File: src/rtl/gpr_wb_arbiter.sv
// Write-port arbiter for the 32x32 GPR file: writeback has priority, long-latency results queue in a FIFO.
// Optional macro GPR_ARB_TRACE_EN prints every register-file write.
module gpr_wb_arbiter #(
    parameter int DEPTH      = 4,
    parameter int STARVE_MAX = 8
) (
    input  logic        Clk,
    input  logic        Rst,
    input  logic        W_We,
    input  logic [4:0]  W_A3,
    input  logic [31:0] W_WD,
    input  logic        X_Valid,
    output logic        X_Ready,
    input  logic [4:0]  X_A3,
    input  logic [31:0] X_WD,
    input  logic [4:0]  Q1,
    input  logic [4:0]  Q2,
    output logic        Busy1,
    output logic        Busy2,
    output logic        Stall,
    output logic        We,
    output logic [4:0]  A3,
    output logic [31:0] WD
);

    localparam int AW = $clog2(DEPTH);
    localparam int CW = $clog2(STARVE_MAX + 1);
    localparam logic [CW-1:0] SMAX    = CW'(STARVE_MAX);
    localparam logic [AW:0]   FULLCNT = (AW + 1)'(DEPTH);

    logic [DEPTH-1:0] r_valid;
    logic [4:0]       r_a3 [DEPTH];
    logic [31:0]      r_wd [DEPTH];
    logic [AW:0]      r_wptr;
    logic [AW:0]      r_rptr;
    logic [CW-1:0]    r_starve;
    logic             r_stall;

    logic [AW-1:0]    w_wIdx;
    logic [AW-1:0]    w_rIdx;
    logic             w_empty;
    logic             w_full;
    logic             w_wReq;
    logic             w_headGrant;
    logic             w_push;

    assign w_wIdx      = r_wptr[AW-1:0];
    assign w_rIdx      = r_rptr[AW-1:0];
    assign w_empty     = (r_wptr == r_rptr);
    assign w_full      = ((r_wptr - r_rptr) == FULLCNT);
    assign w_wReq      = W_We && (W_A3 != 5'd0);
    assign w_headGrant = !w_wReq && !w_empty;
    assign X_Ready     = Rst && !w_full;
    assign w_push      = X_Valid && X_Ready;
    assign Stall       = r_stall;

    always_comb begin
        We = 1'b0;
        A3 = 5'd0;
        WD = 32'd0;
        if (w_wReq) begin
            We = 1'b1;
            A3 = W_A3;
            WD = W_WD;
        end else if (!w_empty) begin
            We = r_valid[w_rIdx];
            A3 = r_a3[w_rIdx];
            WD = r_wd[w_rIdx];
        end
        if (!Rst) begin
            We = 1'b0;
        end
    end

    // Empty and popped slots keep valid=0, so scanning every slot sees only stored live writes.
    always_comb begin
        Busy1 = 1'b0;
        Busy2 = 1'b0;
        for (int i = 0; i < DEPTH; i++) begin
            if (r_valid[i] && (r_a3[i] == Q1) && (Q1 != 5'd0)) Busy1 = 1'b1;
            if (r_valid[i] && (r_a3[i] == Q2) && (Q2 != 5'd0)) Busy2 = 1'b1;
        end
    end

    // The push assignment comes last so an entry entering alongside a matching W write survives.
    always_ff @(posedge Clk or negedge Rst) begin
        if (!Rst) begin
            r_valid <= '0;
            r_wptr  <= '0;
            r_rptr  <= '0;
        end else begin
            for (int i = 0; i < DEPTH; i++) begin
                if (w_wReq && (r_a3[i] == W_A3)) r_valid[i] <= 1'b0;
            end
            if (w_headGrant) begin
                r_valid[w_rIdx] <= 1'b0;
                r_rptr          <= r_rptr + (AW + 1)'(1);
            end
            if (w_push) begin
                r_valid[w_wIdx] <= (X_A3 != 5'd0);
                r_wptr          <= r_wptr + (AW + 1)'(1);
            end
        end
    end

    always_ff @(posedge Clk) begin
        if (w_push) begin
            r_a3[w_wIdx] <= X_A3;
            r_wd[w_wIdx] <= X_WD;
        end
    end

    always_ff @(posedge Clk or negedge Rst) begin
        if (!Rst) begin
            r_starve <= '0;
            r_stall  <= 1'b0;
        end else begin
            if (w_empty || w_headGrant) begin
                r_starve <= '0;
            end else if (r_starve != SMAX) begin
                r_starve <= r_starve + CW'(1);
            end
            if (w_headGrant) begin
                r_stall <= 1'b0;
            end else if (r_starve == SMAX) begin
                r_stall <= 1'b1;
            end
        end
    end

`ifdef GPR_ARB_TRACE_EN
    always @(posedge Clk) begin
        if (We) $display("%s $%0d = %h", w_wReq ? "W" : "X", A3, WD);
    end
`endif

endmodule

File: config.mk
export PLATFORM = asap7
export DESIGN_NAME = gpr_wb_arbiter
export DESIGN_NICKNAME = d
export VERILOG_FILES = /design/src/rtl/gpr_wb_arbiter.sv
export SDC_FILE = /design/constraint.sdc
export NUM_CORES = 1
export LEC_CHECK = 0
export BUFFER_PORTS_ARGS = -buffer_cell BUFx2_ASAP7_75t_R
export CAP_MARGIN = 20
export CORE_ASPECT_RATIO = 1.2
export CORE_UTILIZATION = 44
export CORNER = BC
export CTS_CLUSTER_SIZE = 16
export DETAILED_ROUTE_END_ITERATION = 8
export PLACE_DENSITY = 0.74
export SLEW_MARGIN = 20
export SYNTH_ARGS = -nofsm -noshare
export SYNTH_HDL_FRONTEND = slang
export SYNTH_SLANG_ARGS = --single-unit
File: constraint.sdc
# times in ps, capacitances in fF
create_clock -name Clk -period 660 [get_ports Clk]
set_clock_uncertainty 20 [all_clocks]
set_input_delay 33 -clock Clk [delete_from_list [all_inputs] [get_ports Clk]]
set_output_delay 33 -clock Clk [all_outputs]
set_load 2 [all_outputs]
==> flow_summary_export.csv, run 1 <==
group,metric,value,unit
synth,synth_warnings,1,
sta,slew_worst_pin,270,ps
clock_tree,numCtsBuffers,17,
synth,syn_area_per_cell,0.125,um^2
worst_setup_path,cp_max_fo,44,
worst_setup_path,crit_buf_inv,2,
clock_tree,clock_root_buffer,"BUFx4_ASAP7_75t_R",
pwr,ir_drop,6100,uV
sta,timing.max_slew.rel_slack,0.156,
routing,routedWlPerCell,2.23,um
synth,synth-seq-cells,163,
worst_setup_path,crit_path_end_kind,"output port",
die,die-area,372,um^2
worst_setup_path,most_common_cell_type_on_the_critical_path,"OA211x2_ASAP7_75t_R",
routing,num_vias,10500,
clock_tree,postCtsResizedCells,0,
routing,drc_errors,0,
routing,dr.pass1.iters,4,
routing,routed_via_density,7.32,
sta,final.period_utilization,0.799,
clock_tree,clk_transition_reported_paths,12,ps
status,status,"finished clean",
cells_and_area,areaGrowthSynthToFinish,19.7,%
die,num_rows,69,
clock_tree,post_cts.repair.setup_buffers,0,
cells_and_area,finalCoreUtilization,0.537,
job,max_cap_viols,0,
cells_and_area,multi_input_area,69.7,um^2
sta,setup-tns-final,0,ps
synth,netlist_area,131,um^2
pwr,power-per-cell-area,16100,nW/um^2
worst_setup_path,cp_slowest_cell,"INVx1_ASAP7_75t_R",
sta,slew_viol_final,0,
routing,route.antenna.remaining_nets,0,
global_route,globalRoute.totalOverflow,0,
worst_setup_path,setup.worst_path.start_class,"flip-flop",
worst_setup_path,critPathKind,"flip-flop to output port",
synth,synth.distinct_cells,32,
die,placeableCoreArea,293,um^2
sta,hold_ws,2.43,ps
synth,post-synth-top-area-fraction,0.329,
global_route,grt_start_max_net_pins,105,
global_route,first_global_vias,9722,
clock_tree,clkSinkCount,163,
cells_and_area,antenna_cells_inserted,0,
clock_tree,tritoncts,"done",
routing,initialDrtViolationCount,290,
place,io_buffer_count,129,
routing,postRouteWirelength,3190,um
place,detailedPlacementHpwl,1920,um
synth,seq_area_frac_synth,0.372,
worst_setup_path,cp.arrival,474,ps
global_route,grt_first_pass_wirelength,4930,um
synth,synth_area_leader_cell,"DFFHQNx1_ASAP7_75t_R",
sta,setup_repair_after_global_routing_missed_its_margin,"no",
cells_and_area,fill_cells,1501,
synth,synthesis.instances,1049,
worst_setup_path,path_cells,"INVx1 -> OA211x2 -> OA211x2 -> AO21x1 -> BUFx2",
sta,timing.final.ws_setup,133,ps
place,finalWeightedCongestion,0.578,
die,dieWidth,17.8,um
place,pre_cts_slack,207,ps
cells_and_area,stdcell_area,157,um^2
worst_setup_path,critical_path.max_stage_delay,135,ps
global_route,grt_util_all_layers,0.102,
cells_and_area,final_cells,1431,
cells_and_area,drive_gt1_frac,0.433,
die,pin_count,130,
worst_setup_path,worstPathRequired,607,ps
die,start_util,0.448,
clock_tree,holdBufCountCts,149,
die,die_h,20.9,um
sta,max_freq,1900,MHz
clock_tree,cts_max_level,4,
pwr,finalPower,2.53,mW
clock_tree,worst_skew_pair_later_pin_latency,62,ps
place,placedCellCount,1239,
cells_and_area,register_area,48.8,um^2
sta,final_period_minus_worst_setup_slack,527,ps
clock_tree,cts-root-to-sink-buffers,2,
pwr,power_leakage,96.3,nW
min_path,worst_hold_path_type,"primary input to flip-flop",
place,place_area,139,um^2
sta,report.final.setup_viol,0,
sta,hold_vio_cnt_final,0,
worst_setup_path,cpLargestDelayFamily,"buffers and inverters",
cells_and_area,finish.net_count,1368,
synth,synth.area.top_cells,"DFFHQNx1_ASAP7_75t_R (33%), AO21x1_ASAP7_75t_R (9.7%), OA211x2_ASAP7_75t_R (9.5%), XOR2x2_ASAP7_75t_R (6.0%), AND3x1_ASAP7_75t_R (5.3%)",
## cells in the mapped netlist
cell / n
AOI21x1_ASAP7_75t_R: 7
OR2x2_ASAP7_75t_R: 3
DFFHQNx1_ASAP7_75t_R: 148
NOR2x1_ASAP7_75t_R: 42
AO32x1_ASAP7_75t_R: 10
TIEHIx1_ASAP7_75t_R: 1
AO22x1_ASAP7_75t_R: 3
OA222x2_ASAP7_75t_R: 2
OAI21x1_ASAP7_75t_R: 4
AOI221x1_ASAP7_75t_R: 2
BUFx6f_ASAP7_75t_R: 1
BUFx4f_ASAP7_75t_R: 2
AND2x2_ASAP7_75t_R: 7
BUFx3_ASAP7_75t_R: 15
AND3x1_ASAP7_75t_R: 79
AO21x1_ASAP7_75t_R: 145
OA21x2_ASAP7_75t_R: 43
OR3x1_ASAP7_75t_R: 11
INVx1_ASAP7_75t_R: 121
AO31x2_ASAP7_75t_R: 1
AND4x1_ASAP7_75t_R: 9
AOI211x1_ASAP7_75t_R: 1
OA31x2_ASAP7_75t_R: 4
XOR2x2_ASAP7_75t_R: 49
NAND2x1_ASAP7_75t_R: 75
DFFASRHQNx1_ASAP7_75t_R: 15
OA211x2_ASAP7_75t_R: 107
XNOR2x2_ASAP7_75t_R: 16
OR4x1_ASAP7_75t_R: 40
OR5x1_ASAP7_75t_R: 4
AND5x1_ASAP7_75t_R: 3
BUFx2_ASAP7_75t_R: 79
## area by class of cell
cell class	count	area share
clock inverters	4	0.00213
flip-flops and latches	163	0.311
clock buffers	28	0.0338
repair buffers	295	0.147
multi-input cells	667	0.443
well taps	138	0.0256
inverters	121	0.0337
tie cells	15	0.00417
## flip-flops by register name, summed over array words and instances (netlist names)
name	flops
r_wd	128
r_a3	20
r_rptr	3
r_wptr	3
Stall	1
r_valid	4
r_starve	4
## power by group
part           total [mW]  switching (mW)  internal [mW]
Combinational        1.28           0.558          0.724
Clock               0.369           0.145          0.224
Sequential          0.875           0.171          0.705
## kinds of logic (layout without fill, tap and decap cells)
group	count (synthesis)	in the layout	synth area share
AND/OR/NAND/NOR	273	273	0.189
buffers and inverters	218	448	0.0971
AO/OA/AOI/OAI	329	329	0.262
XOR/XNOR	65	65	0.0794
other	1	15	0.000333
flip-flops	163	163	0.372
## layout by cell type, fill, tap and decap left out, types with 3 or more instances in the layout
cell / n
OA211x2_ASAP7_75t_R: 107
AND5x1_ASAP7_75t_R: 3
OR3x1_ASAP7_75t_R: 10
BUFx6f_ASAP7_75t_R: 7
BUFx4f_ASAP7_75t_R: 3
OA31x2_ASAP7_75t_R: 4
AND4x1_ASAP7_75t_R: 9
XNOR2x2_ASAP7_75t_R: 16
NAND2x1_ASAP7_75t_R: 75
AO22x1_ASAP7_75t_R: 3
AND3x1_ASAP7_75t_R: 79
BUFx12_ASAP7_75t_R: 4
OAI21x1_ASAP7_75t_R: 4
AO21x1_ASAP7_75t_R: 145
INVx1_ASAP7_75t_R: 121
INVx4_ASAP7_75t_R: 3
TIEHIx1_ASAP7_75t_R: 15
XOR2x2_ASAP7_75t_R: 49
AOI21x1_ASAP7_75t_R: 7
AND2x2_ASAP7_75t_R: 7
NOR2x1_ASAP7_75t_R: 42
OR4x1_ASAP7_75t_R: 40
BUFx2_ASAP7_75t_R: 282
OR2x2_ASAP7_75t_R: 3
BUFx3_ASAP7_75t_R: 3
DFFASRHQNx1_ASAP7_75t_R: 15
OR5x1_ASAP7_75t_R: 4
DFFHQNx1_ASAP7_75t_R: 148
BUFx10_ASAP7_75t_R: 20
OA21x2_ASAP7_75t_R: 43
AO32x1_ASAP7_75t_R: 10
## tightest hold or removal path, delay by kind of cell
family / cells / cell delay (ps)
buffers and inverters: 3 / 39
AO/OA/AOI/OAI: 1 / 12
AND/OR/NAND/NOR: 1 / 11
## layer usage
metal / part of all wire / wire, um / track usage
M7: 0 / 0 / 0
M6: 0 / 0 / 0
M5: 0.028 / 88 / 0.0251
M4: 0.086 / 276 / 0.0212
M3: 0.52 / 1650 / 0.222
M2: 0.37 / 1180 / 0.226
## path summary, 6_finish.rpt
path	start	to	slack [ps]	depth (start not counted)
max reg2reg	r_rptr[0]	r_wd[2][10]	251	4
min reg2reg	r_wd[2][19]	r_wd[2][19]	15	1
min	X_A3[2]	r_a3[1][2]	2	5
max in group asynchronous	Rst	r_wptr[2]	589	5
min in group asynchronous	Rst	r_starve[2]	11	5
max	r_rptr[0]	WD[6]	133	5
Note: power is estimated with default switching activity, not from simulation.
==> run 2: changes to the inputs <==
- clock period: 660 -> 510 ps (I/O delays scaled with it)
==> flow_summary_export.csv, run 2 (synthesized netlist as in run 1, its figures left out) <==
group,metric,value,unit
die,placeableCoreArea,293,um^2
routing,initialDrtViolationCount,194,
pwr,power.share.combinational,0.520,
place,io_buffer_count,129,
routing,routed_via_density,7.28,
clock_tree,numCtsBuffers,17,
die,pin_count,130,
die,die_h,20.9,um
place,finalWeightedCongestion,0.569,
worst_setup_path,cpLargestDelayFamily,"flip-flops",
worst_setup_path,crit_buf_inv,1,
worst_setup_path,path_cells,"XOR2x2 -> OR3x1 -> OA211x2 -> AO21x1 -> BUFx2",
min_path,worst_hold_path_type,"primary input to asynchronous set/reset pin",
sta,hold_vio_cnt_final,0,
cells_and_area,drive_gt1_frac,0.433,
worst_setup_path,r2r_setup_slack,127,ps
cells_and_area,finish.net_count,1370,
die,die-area,372,um^2
global_route,globalRoute.totalOverflow,0,
die,start_util,0.448,
pwr,internal_power,2.10,mW
status,status,"finished with violations",
cells_and_area,largest_registers_ranked_by_flip_flop_count,"r_wd: 128 flops, r_a3: 20 flops",
routing,routedWlPerCell,2.16,um
cells_and_area,antenna_cells_inserted,0,
global_route,grt_start_max_net_pins,110,
pwr,power-per-cell-area,20700,nW/um^2
worst_setup_path,crit_path_end_kind,"output port",
sta,setup_repair_after_global_routing_missed_its_margin,"no",
clock_tree,cts_max_level,4,
cells_and_area,finalCoreUtilization,0.532,
clock_tree,tritoncts,"done",
worst_setup_path,cp_max_fo,40,
sta,timing.max_slew.rel_slack,-0.151,
pwr,clock_power_frac,0.132,
pwr,power.share.switching,0.347,
global_route,first_global_vias,9662,
sta,max_freq,2230,MHz
die,num_rows,69,
sta,setup-tns-final,0,ps
sta,slew_worst_pin,368,ps
sta,final.period_utilization,0.880,
place,detailedPlacementHpwl,1910,um
worst_setup_path,setup.worst_path.start_class,"flip-flop",
pwr,power.sequential.fraction,0.348,
pwr,net-switching-power,1.11,mW
pwr,ir_drop,7940,uV
routing,drc_errors,0,
sta,report.final.setup_viol,0,
pwr,finalPower,3.22,mW
job,max_cap_viols,0,
pwr,power_leakage,93.6,nW
worst_setup_path,critical_path.max_stage_delay,93,ps
worst_setup_path,cp.arrival,403,ps
global_route,grt_first_pass_wirelength,4830,um
sta,slew_viol_final,41,
cells_and_area,top_library_cells_by_usage_in_the_layout_fill_and_taps_aside,"BUFx2_ASAP7_75t_R (289), DFFHQNx1_ASAP7_75t_R (148), AO21x1_ASAP7_75t_R (145), INVx1_ASAP7_75t_R (122), OA211x2_ASAP7_75t_R (107)",
sta,final_period_minus_worst_setup_slack,449,ps
clock_tree,worst_skew_pair_later_pin_latency,63,ps
cells_and_area,largest_register,"r_wd",
status,violations,"slew limit",
worst_setup_path,critPathKind,"flip-flop to output port",
routing,num_vias,10400,
worst_setup_path,cp_slowest_cell,"DFFASRHQNx1_ASAP7_75t_R",
global_route,grt_util_all_layers,0.0999,
clock_tree,clkSinkCount,163,
cells_and_area,layout.cells.most_common,"BUFx2_ASAP7_75t_R",
routing,route.antenna.remaining_nets,0,
routing,dr.pass1.iters,4,
cells_and_area,areaGrowthSynthToFinish,18.5,%
cells_and_area,largest_register_ff_count,128,
worst_setup_path,worstPathRequired,465,ps
clock_tree,clock_root_buffer,"BUFx4_ASAP7_75t_R",
clock_tree,cts-root-to-sink-buffers,2,
die,dieWidth,17.8,um
clock_tree,clk_transition_reported_paths,12,ps
routing,postRouteWirelength,3090,um
## run 2: changes by cell type in the layout (fill, tap and decap cells not counted), sizes merged
cell	delta
BUF	+2
## run 2: timing repair
| action | CTS | global route |
|---|---|---|
| setup buffers | 0 | 0 |
| endpoints found under the hold margin | 168 | 0 |
| hold buffers | 155 | 0 |
| gates resized for setup | 0 | 0 |
## run 2: path summary, 6_finish.rpt
| kind | start | endpoint | depth (start not counted) |
|---|---|---|---|
| worst max-delay path | r_rptr[0] | WD[18] | 5 |
| worst min register to register | r_wd[2][19] | r_wd[2][19] | 1 |
| min in group Clk | X_WD[6] | r_wd[1][6] | 6 |
| worst max register to register | r_wptr[1] | r_wd[1][11] | 5 |
| max in group asynchronous | Rst | r_rptr[1] | 5 |
| worst min-delay path | Rst | Stall | 5 |
## run 2: per-stage QoR
step / cells / setup WS, ps / hold slack (ps) / instance area, um^2
after CTS: 1431 / 66.5 / 0.626 / 155
after floorplan: 1063 / 277 / -11.4 / 132
after detailed placement: 1244 / 134 / 14.8 / 139
after global routing: 1433 / 47.9 / 1.76 / 156
final: 1433 / 61.2 / 1.59 / 156
after global placement: 1244 / 136 / 14.4 / 139
## run 2: area by class of cell
cell class	count	area, um^2
fillers	1503	137
multi-input cells	667	69.7
flip-flops and latches	163	48.8
repair buffers	297	22.2
inverters	121	5.29
clock buffers	28	4.67
well taps	138	4.02
tie cells	15	0.656
clock inverters	4	0.262
## run 2: worst register-to-register path, delay by kind of cell, from the launching register on
kind | cells | stage delay [ps]
compound gates | 2 | 73
xor+xnor | 1 | 41
buf+inv | 1 | 42
flops | 1 | 86
simple gates | 1 | 111
## run 2: per-layer routing
metal  GRT usage  wire length, um  vias to the layer above
M1             -                -                     4074
M2         0.227             1180                     5638
M3         0.210             1540                      619
M4        0.0221              282                       95
M5        0.0246               85                        0
M6             0                0                        0
M7             0                0                        -
## run 2: power by group through the flow
stage / Sequential (mW) / Combinational (mW) / Clock [mW]
after floorplan: 1.08 / 1.40 / 0
after CTS: 1.12 / 1.63 / 0.427
after global routing: 1.14 / 1.73 / 0.440
after global placement: 1.13 / 1.53 / 0
after detailed placement: 1.13 / 1.54 / 0
final: 1.12 / 1.67 / 0.424
==> run 3: changes to the inputs <==
- CORE_MARGIN: unset -> 0.75
- CTS_CLUSTER_DIAMETER: unset -> 30
==> flow_summary_export.csv, run 3 (synthesized netlist as in run 1, its figures left out) <==
group,metric,value,unit
status,status,"finished clean",
clock_tree,clock_root_buffer,"BUFx4_ASAP7_75t_R",
cells_and_area,antenna_cells_inserted,0,
sta,slew_worst_pin,191,ps
pwr,power.sequential.fraction,0.331,
routing,routedWlPerCell,2.17,um
sta,final.period_utilization,0.856,
die,dieWidth,17.3,um
sta,report.final.setup_viol,0,
pwr,power_leakage,96.4,nW
cells_and_area,largest_register,"r_wd",
sta,slew_viol_final,0,
pwr,power-per-cell-area,21000,nW/um^2
worst_setup_path,cp_max_fo,44,
sta,hold_ws,1.01,ps
routing,initialDrtViolationCount,211,
cells_and_area,layout.cells.most_common,"BUFx2_ASAP7_75t_R",
sta,timing.max_slew.rel_slack,0.403,
clock_tree,clkSinkCount,163,
cells_and_area,top_library_cells_by_usage_in_the_layout_fill_and_taps_aside,"BUFx2_ASAP7_75t_R (285), DFFHQNx1_ASAP7_75t_R (148), AO21x1_ASAP7_75t_R (145), INVx1_ASAP7_75t_R (121), OA211x2_ASAP7_75t_R (107)",
worst_setup_path,cp_slowest_cell,"OR3x1_ASAP7_75t_R",
place,io_buffer_count,129,
pwr,ir_drop,8170,uV
worst_setup_path,worstPathRequired,465,ps
worst_setup_path,critical_path.max_stage_delay,86,ps
place,pre_cts_slack,142,ps
routing,postRouteWirelength,3120,um
clock_tree,cts-root-to-sink-buffers,2,
worst_setup_path,rr_worst_depth,7,
die,die_h,20.4,um
worst_setup_path,crit-reg2reg-capture,"r_wd[0][28]",
place,detailedPlacementHpwl,1900,um
cells_and_area,drive_gt1_frac,0.435,
clock_tree,worst_skew_pair_later_pin_latency,64,ps
worst_setup_path,crit_path_end_kind,"output port",
sta,hold_vio_cnt_final,0,
routing,num_vias,10500,
worst_setup_path,setup.worst_path.start_class,"flip-flop",
min_path,timing.hold.worst_endpoint,"Stall",
cells_and_area,largest_registers_ranked_by_flip_flop_count,"r_wd: 128 flops, r_a3: 20 flops",
sta,setup-tns-final,0,ps
pwr,clock_power_frac,0.164,
routing,dr.pass1.iters,4,
global_route,grt_util_all_layers,0.106,
worst_setup_path,path_cells,"BUFx3 -> XOR2x2 -> OR3x1 -> OA211x2 -> AO21x1 -> BUFx2",
pwr,power.share.combinational,0.505,
clock_tree,tritoncts,"done",
min_path,worst_hold_path_type,"primary input to flip-flop",
pwr,power.share.switching,0.345,
global_route,grt_first_pass_wirelength,4810,um
cells_and_area,finish.net_count,1373,
worst_setup_path,cpLargestDelayFamily,"simple AND/OR/NAND/NOR gates",
die,num_rows,69,
sta,setup_repair_after_global_routing_missed_its_margin,"no",
sta,final_period_minus_worst_setup_slack,437,ps
global_route,globalRoute.totalOverflow,0,
job,max_cap_viols,0,
routing,route.antenna.remaining_nets,0,
pwr,net-switching-power,1.14,mW
die,start_util,0.448,
place,finalWeightedCongestion,0.559,
clock_tree,numCtsBuffers,17,
die,pin_count,130,
sta,timing.final.ws_setup,73.2,ps
routing,routed_via_density,7.33,
clock_tree,cts_max_level,4,
clock_tree,clk_transition_reported_paths,14,ps
worst_setup_path,r2r_setup_slack,178,ps
cells_and_area,areaGrowthSynthToFinish,20.3,%
cells_and_area,fill_cells,1504,
worst_setup_path,worstReg2RegStart,"r_wptr[1]",
worst_setup_path,critPathKind,"flip-flop to output port",
cells_and_area,largest_register_ff_count,128,
min_path,min-delay-start,"W_We",
min_path,whs_path_depth,3,
pwr,internal_power,2.17,mW
die,die-area,353,um^2
global_route,first_global_vias,9615,
sta,max_freq,2290,MHz
global_route,grt_start_max_net_pins,79,
worst_setup_path,cp.arrival,391,ps
worst_setup_path,crit_buf_inv,2,
die,placeableCoreArea,293,um^2
routing,drc_errors,0,
run 3: through the flow:
step,instances,total power [mW],area (um^2),util
final,1436,3.31,158,0.539
after global routing,1436,3.40,158,0.539
after CTS,1430,3.29,157,0.535
after detailed placement,1244,2.67,139,0.475
after global placement,1244,2.66,139,0.475
after floorplan,1063,2.48,132,-
run 3: layer usage:
metal / routed length [um] / vias to the layer above / part of all wire / track usage
M1: - / 4080 / - / -
M2: 1220 / 5743 / 0.39 / 0.249
M3: 1570 / 613 / 0.50 / 0.223
M4: 242 / 93 / 0.078 / 0.0197
M5: 82 / 0 / 0.026 / 0.0236
M6: 0 / 0 / 0 / 0
M7: 0 / - / 0 / 0
run 3: worst max-delay path by stage:
stage                     startpoint     end  slack (ps)  cells after the start
final                      r_wptr[1]  WD[24]          73                      6
after global placement     r_wptr[0]  WD[14]         144                      6
after detailed placement   r_wptr[0]  WD[14]         142                      6
after CTS                  r_wptr[0]  WD[14]          74                      6
after global routing       r_wptr[1]  WD[22]          60                      6
after floorplan            r_rptr[1]   A3[0]         277                      6
run 3: what timing repair did:
action,in CTS,in global routing
setup buffers,0,0
resized for setup,0,0
endpoints found under the hold margin,168,1
hold buffers,154,1
run 3: worst register-to-register path, stage by stage, from the launching register on:
cell,delay (ps)
DFFASRHQNx1_ASAP7_75t_R,44
BUFx3_ASAP7_75t_R,45
XOR2x2_ASAP7_75t_R,46
OA31x2_ASAP7_75t_R,64
BUFx6f_ASAP7_75t_R,41
NOR2x1_ASAP7_75t_R,33
AO21x1_ASAP7_75t_R,18
BUFx2_ASAP7_75t_R,14
run 3: power groups by stage:
stage / sequential [mW] / combinational (mW) / clock, mW
floorplan: 1.08 / 1.40 / 0
detailed placement: 1.11 / 1.56 / 0
global route: 1.11 / 1.74 / 0.557
global placement: 1.11 / 1.55 / 0
finish: 1.10 / 1.67 / 0.542
CTS: 1.10 / 1.65 / 0.544
run 3: final cells by class:
type	count	area, um^2	area share
Clock buffer	26	6.01	0.0380
Clock inverter	6	0.525	0.00332
Inverter	121	5.29	0.0335
Multi-Input combinational cell	667	69.7	0.441
Sequential cell	163	48.8	0.309
Tap cell	138	4.02	0.0255
Tie cell	15	0.656	0.00415
Timing Repair Buffer	300	22.9	0.145
